===== src/rtl/fwd_pkg.sv =====
// Shared constants for the forwarding / interlock unit: default widths, stage indices,
// result latency classes and a saturating counter helper.
package fwd_pkg;

    localparam int REG_AW_DEF  = 5;
    localparam int SEL_REGFILE = 0;

    localparam int STG_MEM = 0;
    localparam int STG_WB  = 1;

    localparam int LAT_ALU  = 0;
    localparam int LAT_LOAD = 1;

    function automatic logic [31:0] sat_inc32(input logic [31:0] v);
        return (v == 32'hFFFF_FFFF) ? v : v + 32'd1;
    endfunction

endpackage


===== src/rtl/fwd_src_select.sv =====
// Priority scan for one EX operand: picks the youngest downstream stage writing the
// operand's register and flags when that stage's value is not yet valid.
module fwd_src_select
    import fwd_pkg::*;
#(
    parameter int FWD_STAGES = 2,
    parameter int REG_AW     = REG_AW_DEF,
    parameter int SEL_W      = $clog2(FWD_STAGES + 1)
) (
    input  logic [REG_AW-1:0]            i_rs,
    input  logic [FWD_STAGES*REG_AW-1:0] i_stg_rd,
    input  logic [FWD_STAGES-1:0]        i_stg_regwrite,
    input  logic [FWD_STAGES-1:0]        i_stg_data_ok,
    output logic [SEL_W-1:0]             o_sel,
    output logic                         o_data_bad
);

    logic [FWD_STAGES-1:0] w_match;

    genvar gi;
    generate
        for (gi = 0; gi < FWD_STAGES; gi++) begin : g_match
            assign w_match[gi] = i_stg_regwrite[gi]
                               && (i_stg_rd[gi*REG_AW +: REG_AW] != '0)
                               && (i_stg_rd[gi*REG_AW +: REG_AW] == i_rs);
        end
    endgenerate

    // Walk oldest to youngest so the youngest matching stage is the last to assign.
    always_comb begin
        o_sel      = SEL_W'(SEL_REGFILE);
        o_data_bad = 1'b0;
        for (int k = FWD_STAGES - 1; k >= 0; k--) begin
            if (w_match[k]) begin
                o_sel      = SEL_W'(k + 1);
                o_data_bad = ~i_stg_data_ok[k];
            end
        end
    end

endmodule


===== src/rtl/fwd_hazard_unit.sv =====
// EX operand bypass selection plus a per-register latency scoreboard that interlocks ID
// on multi-cycle results, with a stall counter and a sticky forwarding-error flag.
module fwd_hazard_unit
    import fwd_pkg::*;
#(
    parameter int NUM_SRC    = 2,
    parameter int FWD_STAGES = 2,
    parameter int REG_AW     = REG_AW_DEF,
    parameter int MAX_LAT    = 3,
    localparam int SEL_W     = $clog2(FWD_STAGES + 1),
    localparam int LAT_W     = $clog2(MAX_LAT + 1)
) (
    input  logic                         clk,
    input  logic                         rst,
    input  logic                         id_valid,
    input  logic                         id_kill,
    input  logic [NUM_SRC*REG_AW-1:0]    id_rs,
    input  logic [NUM_SRC-1:0]           id_rs_en,
    input  logic [REG_AW-1:0]            id_rd,
    input  logic                         id_regwrite,
    input  logic [LAT_W-1:0]             id_lat,
    input  logic [NUM_SRC*REG_AW-1:0]    ex_rs,
    input  logic [FWD_STAGES*REG_AW-1:0] stg_rd,
    input  logic [FWD_STAGES-1:0]        stg_regwrite,
    input  logic [FWD_STAGES-1:0]        stg_data_ok,
    output logic [NUM_SRC*SEL_W-1:0]     fwd_sel,
    output logic                         stall,
    output logic [31:0]                  stall_cnt,
    output logic                         hazard_err
);

    localparam int NUM_REGS = 2 ** REG_AW;

    logic [LAT_W-1:0]   w_cnt [NUM_REGS];
    logic [LAT_W-1:0]   w_lat_clamp;
    logic [NUM_SRC-1:0] w_src_hz;
    logic [NUM_SRC-1:0] w_src_bad;
    logic               w_issue;

    logic [31:0]        r_stall_cnt;
    logic               r_hazard_err;

    genvar gi;

    // Forwarding: one independent priority scan per EX operand.
    generate
        for (gi = 0; gi < NUM_SRC; gi++) begin : g_src
            fwd_src_select #(
                .FWD_STAGES (FWD_STAGES),
                .REG_AW     (REG_AW),
                .SEL_W      (SEL_W)
            ) u_sel (
                .i_rs           (ex_rs[gi*REG_AW +: REG_AW]),
                .i_stg_rd       (stg_rd),
                .i_stg_regwrite (stg_regwrite),
                .i_stg_data_ok  (stg_data_ok),
                .o_sel          (fwd_sel[gi*SEL_W +: SEL_W]),
                .o_data_bad     (w_src_bad[gi])
            );

            assign w_src_hz[gi] = id_rs_en[gi]
                                && (id_rs[gi*REG_AW +: REG_AW] != '0)
                                && (w_cnt[id_rs[gi*REG_AW +: REG_AW]] != '0);
        end
    endgenerate

    // Clamp only matters when the latency field can encode values above MAX_LAT.
    generate
        if (((1 << LAT_W) - 1) > MAX_LAT) begin : g_clamp
            assign w_lat_clamp = (id_lat > LAT_W'(MAX_LAT)) ? LAT_W'(MAX_LAT) : id_lat;
        end else begin : g_noclamp
            assign w_lat_clamp = id_lat;
        end
    endgenerate

    assign stall   = ~rst & id_valid & ~id_kill & (|w_src_hz);
    assign w_issue = id_valid & ~id_kill & ~stall & id_regwrite & (id_rd != '0);

    // Scoreboard: x0 never holds a pending result; a new issue overrides the decrement.
    generate
        for (gi = 0; gi < NUM_REGS; gi++) begin : g_sb
            if (gi == 0) begin : g_zero
                assign w_cnt[gi] = '0;
            end else begin : g_reg
                logic [LAT_W-1:0] r_cnt;

                always_ff @(posedge clk) begin
                    if (rst) begin
                        r_cnt <= '0;
                    end else if (w_issue && (id_rd == REG_AW'(gi))) begin
                        r_cnt <= w_lat_clamp;
                    end else if (r_cnt != '0) begin
                        r_cnt <= r_cnt - 1'b1;
                    end
                end

                assign w_cnt[gi] = r_cnt;
            end
        end
    endgenerate

    always_ff @(posedge clk) begin
        if (rst) begin
            r_stall_cnt  <= '0;
            r_hazard_err <= 1'b0;
        end else begin
            if (stall) begin
                r_stall_cnt <= sat_inc32(r_stall_cnt);
            end
            if (|w_src_bad) begin
                r_hazard_err <= 1'b1;
            end
        end
    end

    assign stall_cnt  = r_stall_cnt;
    assign hazard_err = r_hazard_err;

endmodule

===== config.mk =====
export PLATFORM = ihp-sg13g2
export DESIGN_NAME = fwd_hazard_unit
export DESIGN_NICKNAME = d
export VERILOG_FILES = /design/src/rtl/fwd_pkg.sv /design/src/rtl/fwd_src_select.sv /design/src/rtl/fwd_hazard_unit.sv
export SDC_FILE = /design/constraint.sdc
export NUM_CORES = 1
export LEC_CHECK = 0
export BUFFER_PORTS_ARGS = -buffer_cell sg13g2_buf_2
export CAP_MARGIN = 30
export CORE_MARGIN = 18
export CORE_UTILIZATION = 30
export CTS_BUF_LIST = sg13g2_buf_8
export DETAILED_ROUTE_END_ITERATION = 12
export SYNTH_ARGS = -nofsm -noshare
export SYNTH_HDL_FRONTEND = slang
export SYNTH_SLANG_ARGS = --single-unit

===== constraint.sdc =====
create_clock -name clk -period 3 [get_ports clk]
set_input_delay 0.15 -clock clk [delete_from_list [all_inputs] [get_ports clk]]
set_output_delay 0.15 -clock clk [all_outputs]
set_load 0.02 [all_outputs]

; ---- Word-level counts from Yosys, hierarchy flattened
; Cells that the tools add are included.
; W data, S select, Z words.
[totals]
regBits = 95
latchBits = 0
ram_bits = 0
romBits = 0
input_bits = 48
out_inout_bits = 38
elab_cells = 307
n_memories = 0
[op_classes]
addsub = 32
mul = 0
div = 0
n_lt_le_gt_ge = 2
n_eq_ne = 36
n_shift = 0
muxes = 76
bitwise = 15
n_reduce_logical = 113
[op_table]
columns = cell, n
row1 = $mux W2, 70
row2 = $reduce_bool A2 Y1, 64
row3 = $eq A5 B5 Y1 const B, 16
row4 = $sub A2 B1 Y2 const B, 31
row5 = $logic_and A1 B1 Y1, 41
row6 = $eq A5 B4 Y1 const B, 8
row7 = $add A32 B1 Y32 const B, 1
row8 = $eq A32 B32 Y1 const B, 1
row9 = $reduce_bool A5 Y1, 5
row10 = $bmux W2 S5, 2
row11 = $eq A5 B3 Y1 const B, 4
row12 = $eq A5 B5 Y1, 4
row13 = $ge A6 B6 Y1 const B, 2
row14 = $not A5 Y6, 2
row15 = $eq A5 B2 Y1 const B, 2
row16 = $and A1 B1 Y1, 7
row17 = $not A1 Y1, 6
row18 = $eq A5 B1 Y1 const B, 1
row19 = $mux W1, 4
row20 = $reduce_or A2 Y1, 2
row21 = $reduce_and A2 Y1, 1

; ---- Depth between registers and ports, before layout
; Gate-level depths: netlist of the first run.
[logic_depth]
word_depth = 14
mapped_depth = 13
depth_no_buf = 9

; ---- Cells and area by module
; Synthesis of the first run repeated with hierarchy kept, for this count alone.
[unflattened]
hier_cells = 671
hier_area_um2 = 11000.6
[by_module_without_submodules]
columns = module, instances, cells_per_inst, area_each_um2, seq_area_each_um2
row1 = fwd_hazard_unit, 1, 617, 10365.6, 4653.9
row2 = fwd_src_select, 2, 27, 317.5, 0.0

; ---- Worst setup path before layout of the first run
; No wires, ideal clock.
[synth_timing]
path_type = flip-flop to flip-flop
from = reg r_stall_cnt[0] (netlist: stall_cnt[0])
to = reg r_stall_cnt[30] (netlist: stall_cnt[30])
setup_ns = 0.122
arrival_ns = 1.707
required_time_ns = 2.878
setup_slack_ns = 1.171
path_stages_with_launch = 11
n_path_buf = 2
period_less_slack_ns = 1.829
cell_sequence = dfrbpq_1 nand4_1 or4_1 or4_1 nor2_2 and4_2 a22oi_1 buf_4 buf_8 nand4_1 mux2_1
[synth_between]
elab_chain_len = 3
elab_cells_between_ends = 4
classes_between = add/sub (1) / eq/ne (1) / bitwise (1) / reduce/logical (1)
[synth_rtl]
columns = item, line_no
row1 = start: declaration, fwd_hazard_unit.sv:40  ; logic [31:0] r_stall_cnt;
row2 = start signal: assignment, fwd_hazard_unit.sv:108  ; r_stall_cnt <= sat_inc32(r_stall_cnt);
row3 = branches (longest 3 deep; another with $add A32 B1 Y32), -
; Several ways; the timed one is not identified.
; A chain may end at the register's enable or synchronous reset.

; ---- Worst setup path after layout of the first run
[layout_timing]
from = reg r_stall_cnt[0] (netlist: stall_cnt[0])
to = reg r_stall_cnt[26] (netlist: stall_cnt[26])
; The elaborated chain is that of the path after synthesis.

==> run_results.csv, run 1 <==
group,metric,value,unit
synth,synthesis.yosys.warnings,1,
drt,routed_len_inst,25.99,microns
die,dieHeight,228.8,microns
drt,drtIter0Drc,264,
drt,drc_errors,0,
clock_tree,max-clock-path-buffers,2,
power_and_ir_drop,power.density_cell_area,203.1,nW/um^2
synth,synth_seq_area_share,0.4173,
global_route,grt_antenna_before_repair,0,
worst_setup_path,worstPathRequired,3.11,ns
cells_and_area,layout.nets,938,
clock_tree,cts.repair.resized,0,
worst_setup_path,worst_ep_arrival_time,2.45,ns
clock_tree,clk_pin_slew_worst_paths,0.03,ns
synth,synth-seq-cells,95,
timing,worst_slew_pin_slew,0.4952,ns
worst_setup_path,worstSetupStartpointType,"flip-flop",
worst_setup_path,path_max_fanout,8,
power_and_ir_drop,p_sw,420.9,uW
power_and_ir_drop,p_leak,1510,nW
timing,hold_ws,0.09232,ns
place,total_placed_cells_including_tap_cells,871,
place,place.gp.congestion,0.5553,
clock_tree,cts_hold_repair.buffers,0,
drt,vias_per_cell,5.963,
clock_tree,clock_tree.root_cell,"sg13g2_buf_8",
timing,totalNegativeSetupSlack,0,ns
power_and_ir_drop,comb_power_share,0.066,
die,num_tap_cells,0,
cells_and_area,stdcell_area,12890,sq um
power_and_ir_drop,p_int,2.195,mW
synth,netlist_instances,696,
drt,firstDrtPassIters,4,
timing,max_fanout_violation_count,1,
worst_setup_path,path_cells,"nand4_1, or4_1, or4_1, nor2_2, and4_2, a22oi_1, buf_1, buf_1, nand4_1, mux2_1",
synth,post_synth.cell_area_avg,16.02,sq um
die,dieArea,52360,sq um
power_and_ir_drop,share_clk_of_total_power,0.278,
power_and_ir_drop,netSwitchingFraction,0.1608,
clock_tree,cts_sinks,95,
place,io_buffers,85,
synth,synthesis.area,11150,sq um
cells_and_area,final_cells,889,
timing,post-route-worst-setup-slack,0.6646,ns
worst_setup_path,cp_bufs_invs,2,
worst_setup_path,path_delay_family,"simple AND/OR/NAND/NOR gates",
timing,min_period_over_period,0.7785,
clock_tree,clk_latency,0.23,ns
global_route,first_pass_grt_wire_length,35420,microns
place,dpl_worst_slack,0.6459,ns
timing,max-slew-margin-rel,0.8025,
global_route,number_of_global_route_vias_before_repair,5302,
outcome,result_of_the_run,"finished, violations left",
clock_tree,cts.repair_timing.setup_buffer_count,0,
cells_and_area,area_delta_synth_final,15.54,%
drt,routed_wirelength,23110,microns
drt,vias,5301,
clock_tree,numCtsBuffers,17,
drt,route.antenna.remaining_nets,0,
outcome,violated_checks,"fanout limit",
cells_and_area,n_antenna_cell,0,
timing,rsz_0062_raised_after_global_routing,"no",
worst_setup_path,worst_path_largest_cell_delay,0.30,ns
run,count_of_maximum_capacitance_violations,0,
die,core,36380,sq um
worst_setup_path,crit_path_end_kind,"flip-flop",
global_route,groute.usage.overall,0.05911,
timing,timing_hold_violations_final,0,
timing,worst_clock_skew,0.007697,ns
synth,ys_types,33,
clock_tree,tritoncts,"done",
power_and_ir_drop,power.ir.vdd_worst,0.002652,V
cells_and_area,drive_above_1_share,0.1271,
global_route,maximum_number_of_pins_on_one_net_before_global_route_repair,17,
place,hpwl,18650,microns
power_and_ir_drop,pwr-share-seq,0.656,
worst_setup_path,worst_path_slowest_cell,"sg13g2_or4_1",
place,placedInstanceArea,12480,sq um
global_route,gr-total-overflow,0,
clock_tree,cts.htree.levels,4,
timing,setup_violations,0,
min_path,tightest_hold_check_type,"in2reg",
die,die_w,228.8,microns
timing,timing_max_transition_violations_final,0,
die,boundaryPins,86,
die,std_cell_rows,50,
timing,fin_crit,2.335,ns
worst_setup_path,timing.setup.critical_path_class,"reg2reg",
timing,fmax,428.2,MHz
synth,synth_ff_type,"sg13g2_dfrbpq_1",
die,initial_utilization,0.3066,
area by class of cell:
cell class	count	area [sq um]
Inverter	55	299.4
Timing Repair Buffer	130	1098
Fill cell	2386	23490
Multi-Input combinational cell	496	5739
Clock buffer	17	401.0
Sequential cell	95	4654
Clock inverter	1	5.443
Tie cell	95	689.5
stage by stage:
stage | utilization | power, mW
2_1_floorplan | - | 1.850
3_3_place_gp | 0.3430 | 1.905
3_5_place_dp | 0.3430 | 1.905
4_1_cts | 0.3542 | 2.640
5_1_grt | 0.3542 | 2.708
6_report | 0.3542 | 2.617
synthesized netlist by cell type (7+ instances only):
library cell / instances / area, sq um
sg13g2_a21o_1: 20 / 254.0
sg13g2_a21oi_1: 32 / 290.3
sg13g2_a21oi_2: 9 / 130.6
sg13g2_a22oi_1: 8 / 86.79
sg13g2_and2_1: 25 / 226.8
sg13g2_and3_1: 27 / 342.9
sg13g2_buf_1: 36 / 261.3
sg13g2_dfrbpq_1: 95 / 4654
sg13g2_inv_1: 55 / 299.4
sg13g2_mux2_1: 64 / 1161
sg13g2_mux4_1: 8 / 304.8
sg13g2_nand2_1: 11 / 79.83
sg13g2_nand2b_1: 7 / 63.50
sg13g2_nand3_1: 49 / 444.5
sg13g2_nand4_1: 31 / 337.5
sg13g2_nor2_1: 52 / 377.4
sg13g2_nor2b_1: 32 / 290.3
sg13g2_nor3_1: 40 / 362.9
sg13g2_nor4_1: 11 / 119.8
sg13g2_o21ai_1: 20 / 181.4
sg13g2_or2_1: 7 / 63.50
sg13g2_or4_1: 7 / 101.6
sg13g2_xnor2_1: 8 / 116.1
sg13g2_xor2_1: 14 / 203.2
power by group through the flow:
stage / registers [mW] / logic [mW] / clock network, mW
floorplan: 1.74 / 0.114 / 0
global placement: 1.74 / 0.170 / 0
detailed placement: 1.74 / 0.170 / 0
CTS: 1.72 / 0.171 / 0.752
global route: 1.72 / 0.190 / 0.802
finish: 1.72 / 0.173 / 0.727
layer usage:
metal,routed length (microns),part of all wire,vias up,global-route usage
Metal1,-,-,2827,-
Metal2,11710,0.51,2340,0.1420
Metal3,10580,0.46,132,0.09748
Metal4,788,0.034,2,0.001421
Metal5,25,0.0011,-,0
layout by cell type, fill, tap and decap left out, drive strengths merged, types with 32 or more instances in the layout:
cell type	count
nor3	40
tiehi	95
a21oi	41
nand3	49
inv	56
dfrbpq	95
mux2	64
buf	147
nor2b	32
nor2	53
path summary, 6_finish.rpt:
kind                              start                              endpoint  slack, ns  cells past startpoint
min                                 rst  g_sb[18].g_reg.r_cnt[1]$_SDFFE_PP0P_       0.09                      2
max reg2reg   stall_cnt[0]$_SDFFE_PP0P_            stall_cnt[26]$_SDFFE_PP0P_       0.66                     10
min reg2reg  stall_cnt[23]$_SDFFE_PP0P_            stall_cnt[23]$_SDFFE_PP0P_       0.33                      2
max           stall_cnt[0]$_SDFFE_PP0P_            stall_cnt[26]$_SDFFE_PP0P_       0.66                     10
flip-flops by register name (all words and copies together) (netlist names):
signal / flops
stall_cnt: 32
hazard_err: 1
g_sb.g_reg.r_cnt: 62
cell families after synthesis:
kind of cell	count (synthesis)	synth area share
compound gates	94	0.09108
mux	72	0.1314
buf+inv	104	0.06751
xor+xnor	22	0.02863
simple gates	308	0.2634
other cells	1	0.0006507
flops	95	0.4173
Note: power is estimated with default switching activity, not from simulation.
==> inputs of run 2 (changes only) <==
- clock period: 3 -> 2.4 ns (I/O delays scaled with it)
==> run 2 against run 1 <==
The flow still finishes with violations (fanout limit). Worst setup slack got worse by 0.39 ns. Global-route usage increased by 0.22 points. Die area unchanged. Register-to-register slack got worse by 0.39 ns. Fmax increased by 10%. Flip-flop and latch count unchanged. Sequential power increased by 25%. Largest power group unchanged.
==> run_results.csv, run 2 (synthesis results as in run 1) <==
group,metric,value,unit
timing,rsz_0062_raised_after_global_routing,"no",
outcome,violated_checks,"fanout limit",
timing,fmax,471.6,MHz
timing,fin_crit,2.121,ns
global_route,gr-total-overflow,0,
global_route,grt_util_metal3,0.09979,
die,std_cell_rows,50,
global_route,grt-busiest-layer,"Metal2",
drt,drc_errors,0,
min_path,tightest_hold_check_type,"in2reg",
timing,timing_max_transition_violations_final,0,
clock_tree,numCtsBuffers,17,
clock_tree,clk_latency,0.23,ns
power_and_ir_drop,p_leak,1507,nW
cells_and_area,largest_register_ffs,62,
timing,setup_violations,0,
run,count_of_maximum_capacitance_violations,0,
drt,drtIter0Drc,295,
clock_tree,tritoncts,"done",
global_route,maximum_number_of_pins_on_one_net_before_global_route_repair,17,
drt,route.antenna.remaining_nets,0,
timing,max_fanout_violation_count,1,
global_route,gr-usage-metal4,0.0005852,
clock_tree,cts_hold_repair.buffers,0,
place,dpl_worst_slack,0.2682,ns
global_route,first_pass_grt_wire_length,36830,microns
power_and_ir_drop,share_clk_of_total_power,0.279,
die,num_tap_cells,0,
timing,worst_clock_skew,0.007068,ns
clock_tree,cts.repair_timing.setup_buffer_count,0,
clock_tree,clock_tree.root_cell,"sg13g2_buf_8",
cells_and_area,n_antenna_cell,0,
cells_and_area,num-fill-cells,2369,
drt,routed_wirelength,23520,microns
worst_setup_path,worstPathRequired,2.51,ns
worst_setup_path,worstSetupStartpointType,"flip-flop",
power_and_ir_drop,power.ir.vdd_worst,0.004303,V
power_and_ir_drop,power.density_cell_area,253.3,nW/um^2
timing,max-slew-margin-rel,0.8244,
clock_tree,max-clock-path-buffers,2,
timing,post-route-worst-setup-slack,0.2793,ns
die,dieHeight,228.8,microns
place,hpwl,19050,microns
power_and_ir_drop,comb_power_share,0.066,
cells_and_area,top_register,"g_sb.g_reg.r_cnt",
global_route,metal2_usage,0.1501,
cells_and_area,top_library_cells_by_usage_in_the_layout_fill_and_taps_aside,"95 x sg13g2_dfrbpq_1, 95 x sg13g2_tiehi, 88 x sg13g2_buf_2, 64 x sg13g2_mux2_1, 56 x sg13g2_inv_1",
clock_tree,cts_sinks,95,
drt,vias_per_cell,5.989,
drt,routed_len_inst,26.25,microns
power_and_ir_drop,netSwitchingFraction,0.1621,
place,place.gp.congestion,0.5562,
die,initial_utilization,0.3066,
timing,min_period_over_period,0.8836,
cells_and_area,drive_above_1_share,0.1295,
global_route,grt_antenna_before_repair,0,
power_and_ir_drop,p_int,2.745,mW
clock_tree,cts.htree.levels,4,
die,dieArea,52360,sq um
die,core,36380,sq um
timing,worst_slew_pin_slew,0.4402,ns
global_route,groute.usage.overall,0.06135,
worst_setup_path,crit_path_end_kind,"flip-flop",
timing,totalNegativeSetupSlack,0,ns
drt,firstDrtPassIters,5,
place,io_buffers,85,
die,boundaryPins,86,
drt,vias,5366,
cells_and_area,layout.nets,945,
global_route,number_of_global_route_vias_before_repair,5464,
cells_and_area,area_delta_synth_final,16.04,%
clock_tree,clk_pin_slew_worst_paths,0.03,ns
timing,timing_hold_violations_final,0,
power_and_ir_drop,p_sw,531.5,uW
die,die_w,228.8,microns
worst_setup_path,path_max_fanout,8,
outcome,result_of_the_run,"finished, violations left",
power_and_ir_drop,pwr-share-seq,0.655,
worst_setup_path,worst_ep_arrival_time,2.23,ns
worst_setup_path,timing.setup.critical_path_class,"reg2reg",
clock_tree,cts.repair.resized,0,
## run 2: final timing paths
kind	from	to	slack [ns]	cells after the start
setup reg to reg	stall_cnt[0]$_SDFFE_PP0P_	stall_cnt[3]$_SDFFE_PP0P_	0.28	10
hold / removal	stg_data_ok[1]	hazard_err$_SDFFE_PP0P_	0.09	4
setup / recovery	stall_cnt[0]$_SDFFE_PP0P_	stall_cnt[3]$_SDFFE_PP0P_	0.28	10
hold reg to reg	stall_cnt[23]$_SDFFE_PP0P_	stall_cnt[23]$_SDFFE_PP0P_	0.32	2
## run 2: layout make-up
class	instances	area (sq um)	area share
timing repair buffer	137	1154	0.08916
sequential	95	4654	0.3596
clock buffer	17	401.0	0.03098
tie	95	689.5	0.05327
inverter	55	299.4	0.02313
clock inverter	1	5.443	0.0004206
multi-input combinational	496	5739	0.4434
## run 2: per-layer routing
layer | up-vias | routed length (microns)
Metal4 | 0 | 890
Metal1 | 2839 | -
Metal5 | - | 0
Metal2 | 2394 | 12020
Metal3 | 133 | 10610
## run 2: per-stage QoR
stage	hold slack [ns]	utilization	total power, mW	area, sq um	cells
after floorplan	0.2610	-	2.312	11840	790
after global placement	0.3091	0.3446	2.381	12540	878
after detailed placement	0.3075	0.3446	2.383	12540	878
after CTS	0.07836	0.3558	3.300	12940	896
after global routing	0.08248	0.3558	3.379	12940	896
final	0.09366	0.3558	3.278	12940	896
## run 2: critical path, cell delays in order, from the launching register on
cell	delay [ns]
sg13g2_dfrbpq_1	0.23
sg13g2_nand4_1	0.23
sg13g2_or4_1	0.27
sg13g2_or4_1	0.27
sg13g2_nor2_2	0.13
sg13g2_and4_2	0.24
sg13g2_a22oi_1	0.13
sg13g2_buf_2	0.15
sg13g2_buf_1	0.15
sg13g2_a21o_1	0.15
sg13g2_a21oi_2	0.06
## run 2: power groups by stage
stage | Sequential [mW] | Clock (mW) | Combinational (mW)
after floorplan | 2.17 | 0 | 0.143
after global placement | 2.17 | 0 | 0.212
after detailed placement | 2.17 | 0 | 0.214
after CTS | 2.15 | 0.939 | 0.215
after global routing | 2.15 | 0.992 | 0.242
final | 2.15 | 0.913 | 0.218
==> inputs of run 3 (changes only) <==
- CORE_UTILIZATION: 30 -> 50
- PLACE_DENSITY: default -> 0.71
- clock period: 2.4 -> 2.1 ns (I/O delays scaled with it)
==> run 3 against run 2 <==
The flow still finishes with violations (fanout limit). Largest cell class unchanged. Sequential share of layout area decreased by 0.42 points. Fmax up 8.5%. Worst hold slack lost 0.013 ns. Flip-flop and latch count unchanged. Critical endpoint is now g_sb[9].g_reg.r_cnt[1]$_SDFFE_PP0P_. Combinational power rose by 17%. Non-clock buffer count grew 13. Power increased by 14%.
==> run_results.csv, run 3 (synthesis results as in run 1) <==
group,metric,value,unit
timing,max-slew-margin-rel,0.8283,
worst_setup_path,worst_path_slowest_cell,"sg13g2_mux4_1",
worst_setup_path,cp_common_cell,"sg13g2_o21ai_1",
clock_tree,cts.htree.levels,4,
drt,vias_per_cell,6.197,
power_and_ir_drop,totalPowerFinal,3.738,mW
clock_tree,clock_tree.root_cell,"sg13g2_buf_8",
clock_tree,clk_pin_slew_worst_paths,0.03,ns
power_and_ir_drop,pwr-share-seq,0.657,
clock_tree,cts_hold_repair.buffers,0,
worst_setup_path,path_max_fanout,8,
global_route,maximum_number_of_pins_on_one_net_before_global_route_repair,17,
cells_and_area,largest_register_ffs,62,
drt,drtIter0Drc,384,
clock_tree,tritoncts,"done",
drt,route.antenna.remaining_nets,0,
outcome,result_of_the_run,"finished, violations left",
worst_setup_path,worst_path_largest_cell_delay,0.21,ns
worst_setup_path,crit_end,"g_sb[9].g_reg.r_cnt[1]$_SDFFE_PP0P_",
die,die_w,185.4,microns
worst_setup_path,ff2ff_path_depth,11,
worst_setup_path,timing.setup.critical_path_class,"reg2reg",
worst_setup_path,worstPathRequired,2.21,ns
drt,firstDrtPassIters,4,
drt,wl_metal2,12730,microns
drt,metal3_length,9988,microns
global_route,groute.usage.overall,0.09509,
min_path,tightest_hold_check_type,"in2reg",
drt,routed_len_inst,26.14,microns
timing,setup_violations,0,
drt,vias,5633,
cells_and_area,layout.nets,958,
global_route,first_pass_grt_wire_length,37450,microns
cells_and_area,top_register,"g_sb.g_reg.r_cnt",
timing,timing_max_transition_violations_final,0,
die,num_tap_cells,0,
power_and_ir_drop,p_sw,596.8,uW
timing,totalNegativeSetupSlack,0,ns
timing,timing_hold_violations_final,0,
clock_tree,numCtsBuffers,17,
place,hpwl,19080,microns
worst_setup_path,worst_r2r_endpoint,"g_sb[9].g_reg.r_cnt[1]$_SDFFE_PP0P_",
worst_setup_path,path_cells,"nor2_1, o21ai_1, mux4_1, a221oi_1, nor3_1, o21ai_1, buf_2, buf_1, nand4_1, buf_4, mux2_1",
cells_and_area,area_delta_synth_final,17.42,%
clock_tree,max-clock-path-buffers,2,
place,place.gp.congestion,0.5619,
power_and_ir_drop,netSwitchingFraction,0.1596,
clock_tree,cts_sinks,95,
die,dieHeight,185.4,microns
power_and_ir_drop,power.ir.vdd_worst,0.006521,V
power_and_ir_drop,power.density_cell_area,285.4,nW/um^2
timing,worst_clock_skew,0.004836,ns
place,placedInstanceArea,12580,sq um
clock_tree,clk_latency,0.23,ns
power_and_ir_drop,comb_power_share,0.068,
worst_setup_path,worstSetupStartpointType,"flip-flop",
timing,fin_crit,1.954,ns
drt,routed_wirelength,23760,microns
global_route,grt_antenna_before_repair,0,
cells_and_area,drive_above_1_share,0.1463,
place,io_buffers,85,
worst_setup_path,crit_path_end_kind,"flip-flop",
timing,min_period_over_period,0.9305,
timing,worst_slew_pin_slew,0.4306,ns
power_and_ir_drop,p_leak,605.6,nW
power_and_ir_drop,share_clk_of_total_power,0.275,
die,std_cell_rows,39,
die,boundaryPins,86,
cells_and_area,stdcell_area,13100,sq um
run,count_of_maximum_capacitance_violations,0,
timing,fmax,511.8,MHz
timing,max_fanout_violation_count,1,
worst_setup_path,worst_ep_arrival_time,2.07,ns
cells_and_area,n_antenna_cell,0,
worst_setup_path,reg2reg_from,"g_sb[27].g_reg.r_cnt[0]$_SDFFE_PP0P_",
outcome,violated_checks,"fanout limit",
die,core,21940,sq um
power_and_ir_drop,p_int,3.141,mW
drt,route.metal4.wl,1021,microns
worst_setup_path,reg2reg_setup_slack,0.15,ns
global_route,gr-total-overflow,0,
die,dieArea,34350,sq um
cells_and_area,most_common_cell_after_layout_fill_and_taps_aside,"sg13g2_buf_2",
worst_setup_path,setup.worst_path.start,"g_sb[27].g_reg.r_cnt[0]$_SDFFE_PP0P_",
die,initial_utilization,0.5084,
drt,drc_errors,0,
global_route,number_of_global_route_vias_before_repair,5696,
timing,hold_ws,0.08085,ns
cells_and_area,top_library_cells_by_usage_in_the_layout_fill_and_taps_aside,"99 x sg13g2_buf_2, 95 x sg13g2_dfrbpq_1, 95 x sg13g2_tiehi, 64 x sg13g2_mux2_1, 56 x sg13g2_inv_1",
## run 3: layout make-up
cell class | instances | area [sq um]
clock buffers | 17 | 401.0
clock inverters | 1 | 5.443
fillers | 1209 | 8840
inverters | 55 | 299.4
multi-input cells | 496 | 5743
flip-flops and latches | 95 | 4654
tie cells | 95 | 689.5
repair buffers | 150 | 1305
## run 3: worst min path at each step
| stage | start | to | slack (ns) | cells after the start |
|---|---|---|---|---|
| 6_report | stg_data_ok[1] | hazard_err$_SDFFE_PP0P_ | 0.08 | 4 |
| 3_5_place_dp | stg_data_ok[1] | hazard_err$_SDFFE_PP0P_ | 0.32 | 4 |
| 5_1_grt | stg_data_ok[1] | hazard_err$_SDFFE_PP0P_ | 0.07 | 4 |
| 2_1_floorplan | stg_data_ok[1] | hazard_err$_SDFFE_PP0P_ | 0.25 | 3 |
| 3_3_place_gp | stg_data_ok[1] | hazard_err$_SDFFE_PP0P_ | 0.32 | 4 |
| 4_1_cts | stg_data_ok[1] | hazard_err$_SDFFE_PP0P_ | 0.07 | 4 |
## run 3: per-layer routing
layer,vias to the layer above,global-route usage,part of all wire
Metal5,-,0,0.00076
Metal4,2,0.002101,0.043
Metal3,170,0.1446,0.42
Metal2,2590,0.2450,0.54
Metal1,2871,-,-
## run 3: power groups by stage
stage	combinational, mW	sequential (mW)	clock, mW
CTS	0.248	2.45	1.06
global placement	0.239	2.48	0
finish	0.255	2.45	1.03
detailed placement	0.247	2.48	0
floorplan	0.163	2.48	0
global route	0.280	2.45	1.12
## run 3: repair_timing
item / 4_1_cts / 5_1_grt
setup endpoints to repair: 0 / 45
setup buffers: 0 / 10
gates resized for setup: 0 / 4
## run 3: critical path, delay by kind of cell, from the launching register on
family                 cells  cell delay [ns]
AOI/OAI and AO/OA          3             0.48
muxes                      2             0.34
DFF                        1             0.19
buffers and inverters      3             0.43
and+or+nand+nor            3             0.40
## run 3: metrics by stage
step                worst slack (ns)  utilization  instances
floorplan                     0.2710            -        790
global placement              0.1238       0.5734        881
detailed placement           0.05248       0.5734        881
CTS                          0.07291       0.5920        899
global route                -0.01072       0.5970        909
finish                        0.1460       0.5970        909
